$ cat src/rtl/audio_pkg.sv
// Shared audio codec definitions used by the ADC receiver and the DAC transmitter.
package audio_pkg;

  localparam int unsigned CLOCK_REF    = 50_000_000;
  localparam int unsigned CLOCK_SAMPLE = 48_000;
  localparam int unsigned SAMPLE_WIDTH = 16;

  // adcclk/daclrc level that denotes the left channel.
  localparam logic LEFT_LEVEL_DEF = 1'b1;

  typedef enum logic [1:0] {
    ST_IDLE  = 2'd0,
    ST_SKIP  = 2'd1,
    ST_SHIFT = 2'd2,
    ST_HOLD  = 2'd3
  } lr_state_e;

  function automatic logic is_left(input logic lrc, input logic left_level);
    return lrc == left_level;
  endfunction

endpackage

$ cat src/rtl/audio_in_sync_edge.sv
// Three-flop synchroniser for an asynchronous level, with rise/fall/toggle strobes
// taken from the two oldest stages.
module sync_edge (
  input  logic clk_i,
  input  logic rst_ni,
  input  logic d_i,
  output logic level_o,
  output logic rise_o,
  output logic fall_o,
  output logic toggle_o
);

  logic [2:0] sync_q;

  always_ff @(posedge clk_i or negedge rst_ni) begin
    if (!rst_ni) begin
      sync_q <= '0;
    end else begin
      sync_q <= {sync_q[1:0], d_i};
    end
  end

  assign level_o  = sync_q[1];
  assign rise_o   = sync_q[1] & ~sync_q[2];
  assign fall_o   = ~sync_q[1] & sync_q[2];
  assign toggle_o = sync_q[1] ^ sync_q[2];

endmodule

$ cat src/rtl/audio_in.sv
// Codec ADC receiver: deserialises adcdat into left/right PCM words framed by
// bclk/adcclk and hands completed stereo pairs out through valid/ready.
module audio_in
  import audio_pkg::*;
#(
  parameter int unsigned DATA_WIDTH = SAMPLE_WIDTH,
  parameter logic        LEFT_LEVEL = LEFT_LEVEL_DEF,
  parameter int unsigned BIT_DELAY  = 0
) (
  input  logic                  clk_50m,
  input  logic                  rst_n,
  input  logic                  bclk,
  input  logic                  adcclk,
  input  logic                  adcdat,
  output logic [DATA_WIDTH-1:0] left_data,
  output logic [DATA_WIDTH-1:0] right_data,
  output logic                  sample_valid,
  input  logic                  sample_ready,
  output logic                  overrun,
  output logic                  frame_err
);

  localparam int unsigned CW = $clog2(DATA_WIDTH + 1);
  localparam int unsigned SW = (BIT_DELAY > 1) ? $clog2(BIT_DELAY + 1) : 1;

  logic bclk_rise, lrc_edge, lrc_lvl, dat_lvl;
  logic unused_bclk_lvl, unused_bclk_fall, unused_bclk_tog;
  logic unused_lrc_rise, unused_lrc_fall;
  logic unused_dat_rise, unused_dat_fall, unused_dat_tog;

  sync_edge u_sync_bclk (
    .clk_i   (clk_50m),
    .rst_ni  (rst_n),
    .d_i     (bclk),
    .level_o (unused_bclk_lvl),
    .rise_o  (bclk_rise),
    .fall_o  (unused_bclk_fall),
    .toggle_o(unused_bclk_tog)
  );

  sync_edge u_sync_lrc (
    .clk_i   (clk_50m),
    .rst_ni  (rst_n),
    .d_i     (adcclk),
    .level_o (lrc_lvl),
    .rise_o  (unused_lrc_rise),
    .fall_o  (unused_lrc_fall),
    .toggle_o(lrc_edge)
  );

  sync_edge u_sync_dat (
    .clk_i   (clk_50m),
    .rst_ni  (rst_n),
    .d_i     (adcdat),
    .level_o (dat_lvl),
    .rise_o  (unused_dat_rise),
    .fall_o  (unused_dat_fall),
    .toggle_o(unused_dat_tog)
  );

  lr_state_e             state_q, state_d;
  logic [DATA_WIDTH-1:0] shreg_q, shreg_d;
  logic [CW-1:0]         bitcnt_q, bitcnt_d;
  logic [SW-1:0]         skip_q, skip_d;
  logic                  chan_q, chan_d;
  logic [1:0]            prime_q, prime_d;
  logic [DATA_WIDTH-1:0] left_hold_q, left_hold_d;
  logic                  have_left_q, have_left_d;
  logic [DATA_WIDTH-1:0] left_q, left_d;
  logic [DATA_WIDTH-1:0] right_q, right_d;
  logic                  valid_q, valid_d;
  logic                  overrun_q, overrun_d;
  logic                  ferr_q, ferr_d;

  logic                  armed, lrc_go, word_done;
  logic [DATA_WIDTH-1:0] word;

  // The synchronisers reset to 0, so a high adcclk at reset release looks like
  // an edge; IDLE ignores edges until the pipeline has filled.
  assign armed  = (prime_q == 2'd3);
  assign lrc_go = lrc_edge && ((state_q != ST_IDLE) || armed);
  assign word   = {shreg_q[DATA_WIDTH-2:0], dat_lvl};

  always_ff @(posedge clk_50m or negedge rst_n) begin
    if (!rst_n) begin
      state_q     <= ST_IDLE;
      shreg_q     <= '0;
      bitcnt_q    <= '0;
      skip_q      <= '0;
      chan_q      <= 1'b0;
      prime_q     <= '0;
      left_hold_q <= '0;
      have_left_q <= 1'b0;
      left_q      <= '0;
      right_q     <= '0;
      valid_q     <= 1'b0;
      overrun_q   <= 1'b0;
      ferr_q      <= 1'b0;
    end else begin
      state_q     <= state_d;
      shreg_q     <= shreg_d;
      bitcnt_q    <= bitcnt_d;
      skip_q      <= skip_d;
      chan_q      <= chan_d;
      prime_q     <= prime_d;
      left_hold_q <= left_hold_d;
      have_left_q <= have_left_d;
      left_q      <= left_d;
      right_q     <= right_d;
      valid_q     <= valid_d;
      overrun_q   <= overrun_d;
      ferr_q      <= ferr_d;
    end
  end

  always_comb begin
    state_d     = state_q;
    shreg_d     = shreg_q;
    bitcnt_d    = bitcnt_q;
    skip_d      = skip_q;
    chan_d      = chan_q;
    prime_d     = armed ? prime_q : prime_q + 2'd1;
    left_hold_d = left_hold_q;
    have_left_d = have_left_q;
    left_d      = left_q;
    right_d     = right_q;
    valid_d     = valid_q;
    overrun_d   = 1'b0;
    ferr_d      = 1'b0;
    word_done   = 1'b0;

    if (valid_q && sample_ready) begin
      valid_d = 1'b0;
    end

    if (lrc_go) begin
      if (state_q == ST_SHIFT) begin
        ferr_d      = 1'b1;
        have_left_d = 1'b0;
      end
      bitcnt_d = '0;
      skip_d   = '0;
      chan_d   = is_left(lrc_lvl, LEFT_LEVEL);
      state_d  = (BIT_DELAY > 0) ? ST_SKIP : ST_SHIFT;
    end else if (bclk_rise) begin
      case (state_q)
        ST_SKIP: begin
          if (skip_q == SW'(BIT_DELAY - 1)) begin
            skip_d  = '0;
            state_d = ST_SHIFT;
          end else begin
            skip_d = skip_q + 1'b1;
          end
        end
        ST_SHIFT: begin
          shreg_d  = word;
          bitcnt_d = bitcnt_q + 1'b1;
          if (bitcnt_q == CW'(DATA_WIDTH - 1)) begin
            word_done = 1'b1;
            state_d   = ST_HOLD;
          end
        end
        default: ;
      endcase
    end

    if (word_done) begin
      if (chan_q) begin
        left_hold_d = word;
        have_left_d = 1'b1;
      end else if (have_left_q) begin
        left_d      = left_hold_q;
        right_d     = word;
        valid_d     = 1'b1;
        overrun_d   = valid_q & ~sample_ready;
        have_left_d = 1'b0;
      end
    end
  end

  assign left_data    = left_q;
  assign right_data   = right_q;
  assign sample_valid = valid_q;
  assign overrun      = overrun_q;
  assign frame_err    = ferr_q;

endmodule

$ cat config.mk
export PLATFORM = ihp-sg13g2
export DESIGN_NAME = audio_in
export DESIGN_NICKNAME = d
export VERILOG_FILES = /design/src/rtl/audio_pkg.sv /design/src/rtl/audio_in_sync_edge.sv /design/src/rtl/audio_in.sv
export SDC_FILE = /design/constraint.sdc
export NUM_CORES = 1
export LEC_CHECK = 0
export BUFFER_PORTS_ARGS = -buffer_cell sg13g2_buf_1
export CORE_MARGIN = 20
export CORE_UTILIZATION = 52
export DETAILED_ROUTE_END_ITERATION = 7
export GPL_ROUTABILITY_DRIVEN = 0
export HOLD_SLACK_MARGIN = 0.1
export PLACE_DENSITY_LB_ADDON = 0.15
export SETUP_SLACK_MARGIN = 0.1
export SYNTH_ARGS = -nofsm -noshare
export SYNTH_HDL_FRONTEND = slang
export SYNTH_SLANG_ARGS = --single-unit
$ cat constraint.sdc
create_clock -name clk_50m -period 1.7 [get_ports clk_50m]
set_input_delay 0.255 -clock clk_50m [delete_from_list [all_inputs] [get_ports clk_50m]]
set_output_delay 0.255 -clock clk_50m [all_outputs]
set_load 0.01 [all_outputs]
==> results of run 1 <==
-- layout make-up --
class                   count  area, um2
clock inverters            10      54.43
flip-flops and latches     86       4213
inverters                   5      27.22
repair buffers             71      562.5
fillers                   516       4037
clock buffers              17      391.9
multi-input cells         112       1638
-- Yosys cell counts (2+ instances only) --
master,count
a21oi_1,4
buf_2,2
buf_4,2
buf_8,3
dfrbpq_1,86
inv_1,5
mux2_1,64
nand2_1,4
nand2b_1,5
nor2_1,11
nor3_1,4
nor4_1,2
o21ai_1,4
xnor2_1,7
-- critical path, cell delays in order, from the launching register on --
cell	delay, ns
dfrbpq_1	0.17
nand2b_1	0.19
nor3_2	0.21
nand4_1	0.19
buf_1	0.19
buf_1	0.20
mux2_1	0.17
-- worst max path at each step --
stage | startpoint | endpoint | slack, ns
5_1_grt | u_sync_bclk.sync_q[1] | left_data[14] | 0.14
3_3_place_gp | bitcnt_q[0] | right_data[15] | 0.30
2_1_floorplan | state_q[0] | left_data[0] | 0.47
6_report | u_sync_bclk.sync_q[2] | left_data[14] | 0.28
4_1_cts | bitcnt_q[0] | left_data[14] | 0.23
3_5_place_dp | bitcnt_q[0] | left_data[14] | 0.25
-- timing repair --
action / in CTS / in global routing
hold endpoints to repair: 3 / 1
resized for setup: 0 / 1
setup buffers: 0 / 0
setup endpoints to repair: 0 / 10
hold buffers: 3 / 1
-- power by group through the flow --
stage / sequential (mW) / clock (mW) / combinational, mW
2_1_floorplan: 2.92 / 0 / 0.0903
3_3_place_gp: 2.94 / 0 / 0.139
3_5_place_dp: 2.94 / 0 / 0.140
4_1_cts: 2.91 / 1.25 / 0.144
5_1_grt: 2.91 / 1.33 / 0.158
6_report: 2.90 / 1.23 / 0.144
-- through the flow --
step	power (mW)	setup slack [ns]	hold WS [ns]	instances
5_1_grt	4.401	0.1358	0.1650	301
4_1_cts	4.306	0.2301	0.1067	300
3_3_place_gp	3.078	0.3030	0.1838	270
6_report	4.277	0.2832	0.1747	301
2_1_floorplan	3.008	0.4708	0.1836	211
3_5_place_dp	3.077	0.2476	0.1845	270
-- sequential cells by signal (all words and copies together), names as in the netlist, 3 cells and up --
name and count:
u_sync_bclk.sync_q 3, bitcnt_q 5, left_data 16, right_data 16, left_hold_q 16, u_sync_lrc.sync_q 3, shreg_q 15
-- per-layer routing --
metal	track usage, %	up-vias
Metal1	-	978
Metal2	12.24	766
Metal3	9.308	6
Metal4	0	0
Metal5	0	-
-- cells by family after synthesis --
logic type / synth area share [%]
DFF: 70.26
buffers and inverters: 2.542
xor gates and xnor gates: 1.936
muxes: 19.36
and+or+nand+nor: 4.448
AOI/OAI and AO/OA: 1.452
==> impl_results.html, run 1 <==
<table>
<tr><th>Metric</th><th>Value</th></tr>
<tr><th colspan="2">Critical path</th></tr>
<tr><td>Number of cells on the worst reg-to-reg path</td><td>6</td></tr>
<tr><td>Crit Path Class</td><td>flop to flop</td></tr>
<tr><td>Beginning of the worst register-to-register path</td><td>u_sync_bclk.sync_q[2]</td></tr>
<tr><td>Worst Path Max Fanout</td><td>8</td></tr>
<tr><td>Data arrival time of the critical path</td><td>1.64 ns</td></tr>
<tr><td>Critical register-to-register path endpoint</td><td>left_data[14]</td></tr>
<tr><td>CP Launch Type</td><td>flop</td></tr>
<tr><td>Register-to-Register Setup Slack</td><td>0.28 ns</td></tr>
<tr><td>Required time of the critical path</td><td>1.92 ns</td></tr>
<tr><td>Critical Path End Type</td><td>flop</td></tr>
<tr><th colspan="2">Route</th></tr>
<tr><td>Highest routed layer</td><td>Metal4</td></tr>
<tr><td>Metal2 Routed Length</td><td>3841 um</td></tr>
<tr><td>Remaining design rule violation count</td><td>0</td></tr>
<tr><td>Metal4 Wirelength</td><td>36 um</td></tr>
<tr><td>Post-detailed-route count of antenna-violating nets</td><td>0</td></tr>
<tr><td>DRT Wirelength</td><td>7740 um</td></tr>
<tr><td>Final routed wire length divided by cell count</td><td>25.71 um</td></tr>
<tr><td>Routed vias/inst</td><td>5.814</td></tr>
<tr><td>Router iterations before antenna repair</td><td>4</td></tr>
<tr><td>Vias</td><td>1750</td></tr>
<tr><td>Metal3 wire len</td><td>3863 um</td></tr>
<tr><td>Iteration-0 DRC Markers</td><td>51</td></tr>
<tr><th colspan="2">Status</th></tr>
<tr><td>Outcome</td><td>finished, violations left</td></tr>
<tr><td>Violated checks</td><td>max-fanout violations</td></tr>
<tr><th colspan="2">STA</th></tr>
<tr><td>Fin crit period</td><td>1.417 ns</td></tr>
<tr><td>Setup repair after global routing missed its margin</td><td>no</td></tr>
<tr><td>Setup skew after layout</td><td>0.008318 ns</td></tr>
<tr><td>Max-slew violation count</td><td>0</td></tr>
<tr><td>Slew at the pin closest to its max-slew limit</td><td>0.3123 ns</td></tr>
<tr><td>Number of max-fanout violations in the final report</td><td>1</td></tr>
<tr><td>Count of endpoints failing setup in the final report</td><td>0</td></tr>
<tr><td>Final clock period utilization by the worst path</td><td>83.34%</td></tr>
<tr><td>Highest achievable clock rate</td><td>705.8 MHz</td></tr>
<tr><td>Number of failing hold endpoints at the final stage</td><td>0</td></tr>
<tr><td>Total Neg Setup Slack</td><td>0 ns</td></tr>
<tr><td>Worst rel slew slack</td><td>87.54%</td></tr>
<tr><th colspan="2">Cells and area</th></tr>
<tr><td>Layout area overhead</td><td>14.86%</td></tr>
<tr><td>Most frequent standard cell in the layout excluding fill and tap cells</td><td>dfrbpq_1</td></tr>
<tr><td>Number of nets in the final layout</td><td>299</td></tr>
<tr><td>ANT cells</td><td>0</td></tr>
<tr><td>Share of cells above drive strength 1</td><td>7.309%</td></tr>
<tr><td>Final Util</td><td>63.05%</td></tr>
<tr><td>Leading cell types in the layout, fill and taps excluded</td><td>86 x dfrbpq_1, 64 x mux2_1, 64 x buf_1</td></tr>
<tr><td>Total non-filler cell area in the finished layout</td><td>6887 um2</td></tr>
<tr><th colspan="2">Hold path</th></tr>
<tr><td>Classification of the worst-slack hold path</td><td>primary input to async pin</td></tr>
<tr><th colspan="2">Floorplan</th></tr>
<tr><td>Standard-cell row count</td><td>27</td></tr>
<tr><td>Core footprint</td><td>10920 um2</td></tr>
<tr><td>I/O pin cnt</td><td>41</td></tr>
<tr><td>Width of the die</td><td>147.4 um</td></tr>
<tr><td>Initial Utilization</td><td>54.89%</td></tr>
<tr><td>Overall die area</td><td>21720 um2</td></tr>
<tr><td>Tap cells</td><td>0</td></tr>
<tr><td>Die Height</td><td>147.4 um</td></tr>
<tr><th colspan="2">Global routing</th></tr>
<tr><td>Pin count of the biggest net entering global routing</td><td>17</td></tr>
<tr><td>Global-route congestion overflow total</td><td>0</td></tr>
<tr><td>Vias in the first global route</td><td>2038</td></tr>
<tr><td>Global-route total usage across every layer</td><td>5.307%</td></tr>
<tr><td>Wire length of the first global-routing pass</td><td>12580 um</td></tr>
<tr><td>Number of antenna violations at the first check in global routing</td><td>0</td></tr>
<tr><th colspan="2">Clocking</th></tr>
<tr><td>CTS root buffer</td><td>buf_4</td></tr>
<tr><td>CTS buffer count</td><td>17</td></tr>
<tr><td>H-tree depth</td><td>4</td></tr>
<tr><td>Number of buffers on the longest clock path</td><td>2</td></tr>
<tr><td>Clock-pin transition on the worst setup and hold timing paths</td><td>0.04 ns</td></tr>
<tr><td>Sink count of the clock tree</td><td>86</td></tr>
<tr><td>Clock Latency Late Sink</td><td>0.34 ns</td></tr>
<tr><td>Clock tree from TritonCTS</td><td>built</td></tr>
<tr><th colspan="2">Power and ir drop</th></tr>
<tr><td>Total internal power</td><td>3.651 mW</td></tr>
<tr><td>Fraction of power consumed by the clock network</td><td>28.7%</td></tr>
<tr><td>Total power divided by cell area</td><td>621.0 nW/um2</td></tr>
<tr><td>Switching share of total power</td><td>14.63%</td></tr>
<tr><td>NetSw</td><td>625.9 uW</td></tr>
<tr><td>Fraction of power consumed by combinational cells</td><td>3.4%</td></tr>
<tr><td>Relative contribution of sequential cells to total power</td><td>67.9%</td></tr>
<tr><td>Leakage power total</td><td>296.0 nW</td></tr>
<tr><td>Peak supply drop</td><td>4.481 mV</td></tr>
<tr><th colspan="2">Logic synthesis</th></tr>
<tr><td>Top cell type's share of synthesized area</td><td>70.26%</td></tr>
<tr><td>Number of distinct library cells after synthesis</td><td>22</td></tr>
<tr><td>Cells after Synth</td><td>211</td></tr>
<tr><td>Top cell type by total area after synthesis</td><td>dfrbpq_1</td></tr>
<tr><td>Most used flip-flop cell after synthesis</td><td>dfrbpq_1</td></tr>
<tr><td>Largest cells by area after synthesis</td><td>dfrbpq_1 70%, mux2_1 19%, xnor2_1 1.7%</td></tr>
<tr><td>Total of flip-flops plus latches after synthesis</td><td>86</td></tr>
<tr><td>Synth Area per Inst</td><td>28.42 um2</td></tr>
<tr><td>Proportion of synthesized chip area in sequential cells</td><td>70.26%</td></tr>
<tr><td>Post-Syn Nets</td><td>217</td></tr>
<tr><td>Total standard cell area after synthesis</td><td>5997 um2</td></tr>
<tr><td>Total of warnings raised by yosys</td><td>1</td></tr>
<tr><th colspan="2">Placed design</th></tr>
<tr><td>Placed cell areas</td><td>6369 um2</td></tr>
<tr><td>Count of port buffers added during placement</td><td>40</td></tr>
<tr><td>Hpwl dp</td><td>5755 um</td></tr>
<tr><th colspan="2">Run</th></tr>
<tr><td>Count of max-cap constraint violations</td><td>0</td></tr>
</table>
Note: power is estimated with default switching activity, not from simulation.
==> run 2: changes to the inputs <==
ABC_AREA = 1   (was not set)
CORE_UTILIZATION = 51   (was 52)
clock period = 1.2 ns   (was 1.7 ns; I/O delays follow)
==> run 2 against run 1 <==
  * The flow still finishes with violations (max-fanout violations)
  * Highest routed layer unchanged
  * Clock skew is 0.0053 ns lower
  * Synthesized area increased by 1.7%
  * Sequential power rose by 41%
  * Synthesized cell count is 54% higher
  * Worst setup slack worse by 0.14 ns
  * Core utilization rose by 0.94 points
  * Flip-flop and latch count did not move
  * Critical path depth grew 1
  * Global-route usage up 0.51 points
  * Die area up 2.7%
==> impl_results.html, run 2 <==
<table>
<tr><th>Metric</th><th>Value</th></tr>
<tr><th colspan="2">STA</th></tr>
<tr><td>Setup skew after layout</td><td>0.003068 ns</td></tr>
<tr><td>WHS</td><td>0.1950 ns</td></tr>
<tr><td>Number of max-fanout violations in the final report</td><td>1</td></tr>
<tr><td>Highest achievable clock rate</td><td>945.2 MHz</td></tr>
<tr><td>Final clock period utilization by the worst path</td><td>88.17%</td></tr>
<tr><td>Fin crit period</td><td>1.058 ns</td></tr>
<tr><td>Total Neg Setup Slack</td><td>0 ns</td></tr>
<tr><td>Max-slew violation count</td><td>0</td></tr>
<tr><td>Worst rel slew slack</td><td>88.25%</td></tr>
<tr><td>Count of endpoints failing setup in the final report</td><td>0</td></tr>
<tr><td>Slew at the pin closest to its max-slew limit</td><td>0.2945 ns</td></tr>
<tr><td>Number of failing hold endpoints at the final stage</td><td>0</td></tr>
<tr><td>Setup repair after global routing missed its margin</td><td>yes</td></tr>
<tr><th colspan="2">Critical path</th></tr>
<tr><td>Data arrival time of the critical path</td><td>1.26 ns</td></tr>
<tr><td>Timing endpoint of the critical path</td><td>left_data[3]</td></tr>
<tr><td>Critical path launch point</td><td>u_sync_bclk.sync_q[1]</td></tr>
<tr><td>CP Launch Type</td><td>flop</td></tr>
<tr><td>Critical Path End Type</td><td>flop</td></tr>
<tr><td>Crit Path Class</td><td>flop to flop</td></tr>
<tr><td>Cell occurring most often along the worst timing path</td><td>buf_4</td></tr>
<tr><td>Crit-path slowest cell</td><td>dfrbpq_1</td></tr>
<tr><td>Register-to-Register Setup Slack</td><td>0.14 ns</td></tr>
<tr><td>Beginning of the worst register-to-register path</td><td>u_sync_bclk.sync_q[1]</td></tr>
<tr><td>WP buf/inv</td><td>2</td></tr>
<tr><td>Critical register-to-register path endpoint</td><td>left_data[3]</td></tr>
<tr><td>Levels on crit path</td><td>7</td></tr>
<tr><td>Maximum cell stage delay along the critical path</td><td>0.18 ns</td></tr>
<tr><td>Number of cells on the worst reg-to-reg path</td><td>7</td></tr>
<tr><td>Cell type group with the largest total delay on the critical path</td><td>simple AND/OR/NAND/NOR gates</td></tr>
<tr><td>Cell breakdown of the critical path</td><td>nor2b_2 -&gt; nand2_2 -&gt; nor2_2 -&gt; nand3_1 -&gt; buf_4 -&gt; buf_4 -&gt; o21ai_1</td></tr>
<tr><td>Worst Path Max Fanout</td><td>8</td></tr>
<tr><td>Required time of the critical path</td><td>1.40 ns</td></tr>
<tr><th colspan="2">Clocking</th></tr>
<tr><td>CTS buffer count</td><td>17</td></tr>
<tr><td>H-tree depth</td><td>4</td></tr>
<tr><td>Number of buffers on the longest clock path</td><td>2</td></tr>
<tr><td>Clock Latency Late Sink</td><td>0.34 ns</td></tr>
<tr><td>Clock-pin transition on the worst setup and hold timing paths</td><td>0.03 ns</td></tr>
<tr><td>Sink count of the clock tree</td><td>86</td></tr>
<tr><td>Clock tree from TritonCTS</td><td>built</td></tr>
<tr><td>CTS root buffer</td><td>buf_4</td></tr>
<tr><th colspan="2">Global routing</th></tr>
<tr><td>Pin count of the biggest net entering global routing</td><td>17</td></tr>
<tr><td>Vias in the first global route</td><td>2470</td></tr>
<tr><td>Global-route total usage across every layer</td><td>5.817%</td></tr>
<tr><td>Number of antenna violations at the first check in global routing</td><td>0</td></tr>
<tr><td>Wire length of the first global-routing pass</td><td>14390 um</td></tr>
<tr><td>Global-route congestion overflow total</td><td>0</td></tr>
<tr><th colspan="2">Logic synthesis</th></tr>
<tr><td>Total standard cell area after synthesis</td><td>6096 um2</td></tr>
<tr><td>Total of warnings raised by yosys</td><td>1</td></tr>
<tr><td>Synth Area per Inst</td><td>18.82 um2</td></tr>
<tr><td>Number of distinct library cells after synthesis</td><td>16</td></tr>
<tr><td>Post-Syn Nets</td><td>330</td></tr>
<tr><td>Top cell type's share of synthesized area</td><td>69.11%</td></tr>
<tr><td>Largest cells by area after synthesis</td><td>dfrbpq_1 69%, o21ai_1 10%, nand2_1 9.4%</td></tr>
<tr><td>Most used standard cell by instance count after synthesis</td><td>dfrbpq_1</td></tr>
<tr><td>Top cells by instance count after synthesis</td><td>86 x dfrbpq_1, 79 x nand2_1, 68 x o21ai_1, 43 x inv_1</td></tr>
<tr><td>Total of flip-flops plus latches after synthesis</td><td>86</td></tr>
<tr><td>Top cell type by total area after synthesis</td><td>dfrbpq_1</td></tr>
<tr><td>Cells after Synth</td><td>324</td></tr>
<tr><td>Most used flip-flop cell after synthesis</td><td>dfrbpq_1</td></tr>
<tr><td>Proportion of synthesized chip area in sequential cells</td><td>69.11%</td></tr>
<tr><th colspan="2">Cells and area</th></tr>
<tr><td>Total of fill cells in the finished design</td><td>558</td></tr>
<tr><td>Layout area overhead</td><td>21.04%</td></tr>
<tr><td>ANT cells</td><td>0</td></tr>
<tr><td>Most frequent standard cell in the layout excluding fill and tap cells</td><td>dfrbpq_1</td></tr>
<tr><td>Number of nets in the final layout</td><td>432</td></tr>
<tr><td>Area used by multi-input combinational logic</td><td>1522 um2</td></tr>
<tr><td>Leading cell types in the layout, fill and taps excluded</td><td>85 x dfrbpq_1, 76 x nand2_1, 68 x o21ai_1</td></tr>
<tr><td>Total non-filler cell area in the finished layout</td><td>7379 um2</td></tr>
<tr><td>Seq. cell area</td><td>4215 um2</td></tr>
<tr><td>Share of cells above drive strength 1</td><td>12.21%</td></tr>
<tr><th colspan="2">Placed design</th></tr>
<tr><td>Count of port buffers added during placement</td><td>40</td></tr>
<tr><td>Placed cell areas</td><td>6686 um2</td></tr>
<tr><td>Hpwl dp</td><td>6469 um</td></tr>
<tr><th colspan="2">Power and ir drop</th></tr>
<tr><td>Total power divided by cell area</td><td>826.5 nW/um2</td></tr>
<tr><td>Peak supply drop</td><td>15.40 mV</td></tr>
<tr><td>Overall power of the completed layout</td><td>6.099 mW</td></tr>
<tr><td>Leakage power total</td><td>304.9 nW</td></tr>
<tr><th colspan="2">Status</th></tr>
<tr><td>Violated checks</td><td>max-fanout violations</td></tr>
<tr><td>Outcome</td><td>finished, violations left</td></tr>
<tr><th colspan="2">Floorplan</th></tr>
<tr><td>Standard-cell row count</td><td>28</td></tr>
<tr><td>Overall die area</td><td>22300 um2</td></tr>
<tr><td>Core footprint</td><td>11530 um2</td></tr>
<tr><td>Width of the die</td><td>149.3 um</td></tr>
<tr><td>Tap cells</td><td>0</td></tr>
<tr><td>Die Height</td><td>149.3 um</td></tr>
<tr><td>Initial Utilization</td><td>52.86%</td></tr>
<tr><td>I/O pin cnt</td><td>41</td></tr>
<tr><th colspan="2">Route</th></tr>
<tr><td>Routed vias/inst</td><td>5.417</td></tr>
<tr><td>Post-detailed-route count of antenna-violating nets</td><td>0</td></tr>
<tr><td>Final routed wire length divided by cell count</td><td>20.25 um</td></tr>
<tr><td>Vias</td><td>2351</td></tr>
<tr><td>DRT Wirelength</td><td>8790 um</td></tr>
<tr><td>Iteration-0 DRC Markers</td><td>93</td></tr>
<tr><td>Remaining design rule violation count</td><td>0</td></tr>
<tr><td>Router iterations before antenna repair</td><td>4</td></tr>
<tr><th colspan="2">Hold path</th></tr>
<tr><td>Classification of the worst-slack hold path</td><td>flop to flop</td></tr>
<tr><th colspan="2">Run</th></tr>
<tr><td>Count of max-cap constraint violations</td><td>0</td></tr>
</table>
-- run 2: power breakdown --
part / internal (mW) / switching (mW)
Clock: 1.03 / 0.710
Combinational: 0.104 / 0.170
Sequential: 4.04 / 0.0454
Total: 5.17 / 0.926
-- run 2: final cells by class --
cell class | count | share of cell area [%]
clock inverter | 10 | 0.7376
sequential | 86 | 57.12
multi-input combinational | 180 | 20.63
timing repair buffer | 98 | 13.03
clock buffer | 17 | 5.311
inverter | 43 | 3.172
-- run 2: timing repair --
action / in CTS / in global routing
setup endpoints to repair: 54 / 58
setup buffers: 4 / 8
hold buffers: 4 / 0
endpoints found under the hold margin: 5 / 0
resized for setup: 8 / 13
pin swaps: 2 / 8
-- run 2: stage by stage --
step           worst slack (ns)  instances  utilization [%]
2_1_floorplan            0.1560        324                -
3_3_place_gp            0.06404        391            57.98
3_5_place_dp          -0.002364        391            57.98
4_1_cts                  0.1098        426            62.85
5_1_grt                 0.05116        434            63.99
6_report                 0.1420        434            63.99
-- run 2: cells by family (layout without fill, tap and decap cells) --
group | Yosys count | in the layout | share of synthesized area [%]
AND/OR/NAND/NOR | 108 | 108 | 13.57
flip-flops | 86 | 86 | 69.11
AO/OA/AOI/OAI | 69 | 69 | 10.27
buffers and inverters | 58 | 168 | 6.280
XOR/XNOR | 2 | 2 | 0.4762
multiplexers | 1 | 1 | 0.2976
-- run 2: worst min path at each step --
stage	start	end	slack [ns]	cells past startpoint
2_1_floorplan	u_sync_bclk.sync_q[0]	u_sync_bclk.sync_q[1]	0.18	0
3_3_place_gp	u_sync_lrc.sync_q[0]	u_sync_lrc.sync_q[1]	0.18	0
3_5_place_dp	u_sync_bclk.sync_q[0]	u_sync_bclk.sync_q[1]	0.19	0
4_1_cts	u_sync_bclk.sync_q[0]	u_sync_bclk.sync_q[1]	0.20	0
5_1_grt	u_sync_bclk.sync_q[0]	u_sync_bclk.sync_q[1]	0.19	0
6_report	u_sync_bclk.sync_q[0]	u_sync_bclk.sync_q[1]	0.20	0
-- run 2: metal layers --
metal / up-vias / wire [um] / track usage, %
Metal4: 0 / 67 / 0
Metal1: 1315 / - / -
Metal3: 18 / 3876 / 9.140
Metal2: 1018 / 4847 / 14.81
Metal5: - / 0 / 0
==> run 3: changes to the inputs <==
SYNTH_HIERARCHICAL = 1   (was not set)
==> run 3 against run 2 <==
  * The flow still finishes with violations (max-fanout violations)
  * Wire length increased by 18%
  * Synthesized cell count increased by 3.7%
  * Worst hold slack got worse by 0.00054 ns
  * Via count increased by 9.9%
  * Highest routed layer unchanged
==> impl_results.html, run 3 <==
<table>
<tr><th>Metric</th><th>Value</th></tr>
<tr><th colspan="2">Floorplan</th></tr>
<tr><td>Core footprint</td><td>11790 um2</td></tr>
<tr><td>Standard-cell row count</td><td>28</td></tr>
<tr><td>Die Height</td><td>151.6 um</td></tr>
<tr><td>Overall die area</td><td>22990 um2</td></tr>
<tr><td>Tap cells</td><td>0</td></tr>
<tr><td>Width of the die</td><td>151.6 um</td></tr>
<tr><td>Initial Utilization</td><td>53.93%</td></tr>
<tr><td>I/O pin cnt</td><td>41</td></tr>
<tr><th colspan="2">Clocking</th></tr>
<tr><td>Clock-pin transition on the worst setup and hold timing paths</td><td>0.03 ns</td></tr>
<tr><td>Sink count of the clock tree</td><td>86</td></tr>
<tr><td>H-tree depth</td><td>4</td></tr>
<tr><td>CTS buffer count</td><td>17</td></tr>
<tr><td>CTS root buffer</td><td>buf_4</td></tr>
<tr><td>Clock Latency Late Sink</td><td>0.33 ns</td></tr>
<tr><td>Clock tree from TritonCTS</td><td>built</td></tr>
<tr><td>Number of buffers on the longest clock path</td><td>2</td></tr>
<tr><th colspan="2">Cells and area</th></tr>
<tr><td>Final Util</td><td>66.23%</td></tr>
<tr><td>Seq. cell area</td><td>4217 um2</td></tr>
<tr><td>Number of nets in the final layout</td><td>445</td></tr>
<tr><td>Total non-filler cell area in the finished layout</td><td>7806 um2</td></tr>
<tr><td>Share of cells above drive strength 1</td><td>17.48%</td></tr>
<tr><td>Leading cell types in the layout, fill and taps excluded</td><td>90 x nand2_1, 84 x dfrbpq_1, 76 x buf_1</td></tr>
<tr><td>Area used by multi-input combinational logic</td><td>2012 um2</td></tr>
<tr><td>Layout area overhead</td><td>22.81%</td></tr>
<tr><td>Total of fill cells in the finished design</td><td>571</td></tr>
<tr><td>Final cell count without fillers</td><td>452</td></tr>
<tr><td>ANT cells</td><td>0</td></tr>
<tr><td>Most frequent standard cell in the layout excluding fill and tap cells</td><td>nand2_1</td></tr>
<tr><th colspan="2">Power and ir drop</th></tr>
<tr><td>Peak supply drop</td><td>9.385 mV</td></tr>
<tr><td>Total power divided by cell area</td><td>813.1 nW/um2</td></tr>
<tr><td>Leakage power total</td><td>298.3 nW</td></tr>
<tr><td>Overall power of the completed layout</td><td>6.346 mW</td></tr>
<tr><th colspan="2">STA</th></tr>
<tr><td>Setup repair after global routing missed its margin</td><td>yes</td></tr>
<tr><td>Highest achievable clock rate</td><td>908.4 MHz</td></tr>
<tr><td>Worst setup margin</td><td>0.09921 ns</td></tr>
<tr><td>Max-slew violation count</td><td>0</td></tr>
<tr><td>Count of endpoints failing setup in the final report</td><td>0</td></tr>
<tr><td>Setup skew after layout</td><td>0.004988 ns</td></tr>
<tr><td>Final clock period utilization by the worst path</td><td>91.73%</td></tr>
<tr><td>Total Neg Setup Slack</td><td>0 ns</td></tr>
<tr><td>Slew at the pin closest to its max-slew limit</td><td>0.2273 ns</td></tr>
<tr><td>Number of max-fanout violations in the final report</td><td>1</td></tr>
<tr><td>Fin crit period</td><td>1.101 ns</td></tr>
<tr><td>Number of failing hold endpoints at the final stage</td><td>0</td></tr>
<tr><td>Worst rel slew slack</td><td>90.93%</td></tr>
<tr><td>WHS</td><td>0.1945 ns</td></tr>
<tr><th colspan="2">Critical path</th></tr>
<tr><td>Timing endpoint of the critical path</td><td>left_data[2]</td></tr>
<tr><td>Critical register-to-register path endpoint</td><td>left_data[2]</td></tr>
<tr><td>Critical path launch point</td><td>state_q[1]</td></tr>
<tr><td>Register-to-Register Setup Slack</td><td>0.1 ns</td></tr>
<tr><td>WP buf/inv</td><td>5</td></tr>
<tr><td>Cell type group with the largest total delay on the critical path</td><td>simple AND/OR/NAND/NOR gates</td></tr>
<tr><td>Cell breakdown of the critical path</td><td>inv_2 -&gt; nor2_2 -&gt; inv_2 -&gt; nor2_2 -&gt; nand2_2 -&gt; nor2_2 -&gt; buf_8 -&gt; nand2_2 -&gt; buf_8 -&gt; buf_8 -&gt; nand2_1 -&gt; nand2_1</td></tr>
<tr><td>Number of cells on the worst reg-to-reg path</td><td>12</td></tr>
<tr><td>CP Launch Type</td><td>flop</td></tr>
<tr><td>Worst Path Max Fanout</td><td>6</td></tr>
<tr><td>Maximum cell stage delay along the critical path</td><td>0.19 ns</td></tr>
<tr><td>Critical Path End Type</td><td>flop</td></tr>
<tr><td>Required time of the critical path</td><td>1.41 ns</td></tr>
<tr><td>Crit Path Class</td><td>flop to flop</td></tr>
<tr><td>Levels on crit path</td><td>12</td></tr>
<tr><td>Data arrival time of the critical path</td><td>1.31 ns</td></tr>
<tr><td>Beginning of the worst register-to-register path</td><td>state_q[1]</td></tr>
<tr><td>Crit-path slowest cell</td><td>dfrbpq_2</td></tr>
<tr><th colspan="2">Route</th></tr>
<tr><td>Post-detailed-route count of antenna-violating nets</td><td>0</td></tr>
<tr><td>DRT Wirelength</td><td>10400 um</td></tr>
<tr><td>Iteration-0 DRC Markers</td><td>147</td></tr>
<tr><td>Vias</td><td>2583</td></tr>
<tr><td>Routed vias/inst</td><td>5.715</td></tr>
<tr><td>Remaining design rule violation count</td><td>0</td></tr>
<tr><td>Final routed wire length divided by cell count</td><td>23.02 um</td></tr>
<tr><td>Router iterations before antenna repair</td><td>4</td></tr>
<tr><th colspan="2">Placed design</th></tr>
<tr><td>Count of port buffers added during placement</td><td>40</td></tr>
<tr><td>Placed cell areas</td><td>6898 um2</td></tr>
<tr><td>Hpwl dp</td><td>7524 um</td></tr>
<tr><td>Placed cell count</td><td>407</td></tr>
<tr><td>Worst slack at placement</td><td>0.04643 ns</td></tr>
<tr><th colspan="2">Run</th></tr>
<tr><td>Count of max-cap constraint violations</td><td>0</td></tr>
<tr><th colspan="2">Logic synthesis</th></tr>
<tr><td>Total standard cell area after synthesis</td><td>6356 um2</td></tr>
<tr><td>Total of warnings raised by yosys</td><td>6</td></tr>
<tr><td>Synth Area per Inst</td><td>18.92 um2</td></tr>
<tr><td>Cells after Synth</td><td>336</td></tr>
<tr><td>Post-Syn Nets</td><td>342</td></tr>
<tr><th colspan="2">Global routing</th></tr>
<tr><td>Global-route congestion overflow total</td><td>0</td></tr>
<tr><td>Pin count of the biggest net entering global routing</td><td>17</td></tr>
<tr><td>Wire length of the first global-routing pass</td><td>16820 um</td></tr>
<tr><td>Global-route total usage across every layer</td><td>6.334%</td></tr>
<tr><td>Number of antenna violations at the first check in global routing</td><td>0</td></tr>
<tr><td>Vias in the first global route</td><td>2666</td></tr>
<tr><th colspan="2">Hold path</th></tr>
<tr><td>Cell depth of the worst hold path</td><td>0</td></tr>
<tr><td>Classification of the worst-slack hold path</td><td>flop to flop</td></tr>
<tr><th colspan="2">Status</th></tr>
<tr><td>Violated checks</td><td>max-fanout violations</td></tr>
<tr><td>Outcome</td><td>finished, violations left</td></tr>
</table>
[run 3: what timing repair did]
action / in CTS / in global routing
endpoints found under the setup margin: 43 / 67
resized for setup: 6 / 49
setup buffers: 3 / 6
pin swaps: 1 / 4
hold endpoints to repair: 5 / 0
hold buffers: 4 / 0
[run 3: worst min path at each step]
stage | endpoint | start
after floorplan | u_sync_bclk/sync_q[1] | u_sync_bclk/sync_q[0]
after global placement | u_sync_bclk/sync_q[1] | u_sync_bclk/sync_q[0]
final | u_sync_lrc/sync_q[1] | u_sync_lrc/sync_q[0]
after detailed placement | u_sync_lrc/sync_q[1] | u_sync_lrc/sync_q[0]
after CTS | u_sync_lrc/sync_q[1] | u_sync_lrc/sync_q[0]
after global routing | u_sync_bclk/sync_q[1] | u_sync_bclk/sync_q[0]
[run 3: layer usage]
| metal | track usage, % | part of all wire, % | vias to the layer above | routed length [um] |
|---|---|---|---|---|
| Metal5 | 0 | 0 | - | 0 |
| Metal4 | 0 | 1.8 | 0 | 187 |
| Metal3 | 9.704 | 42 | 51 | 4385 |
| Metal2 | 16.44 | 56 | 1156 | 5829 |
| Metal1 | - | - | 1376 | - |
[run 3: layout make-up]
type	count	share of cell area [%]
inverter	14	1.023
timing repair buffer	101	12.99
clock buffer	22	5.486
multi-input combinational	219	25.78
clock inverter	10	0.6973
sequential	86	54.02
[run 3: worst register-to-register path: stages, from the launching register on]
cell and delay [ns]:
dfrbpq_2 0.19, inv_2 0.03, nor2_2 0.07, inv_2 0.05
nor2_2 0.07, nand2_2 0.06, nor2_2 0.07, buf_8 0.09
nand2_2 0.06, buf_8 0.10, buf_8 0.08, nand2_1 0.05
nand2_1 0.06
[run 3: power breakdown]
group / total (mW) / switching, mW / internal, mW
combinational: 0.297 / 0.152 / 0.145
sequential: 4.23 / 0.125 / 4.11
clock: 1.82 / 0.740 / 1.08
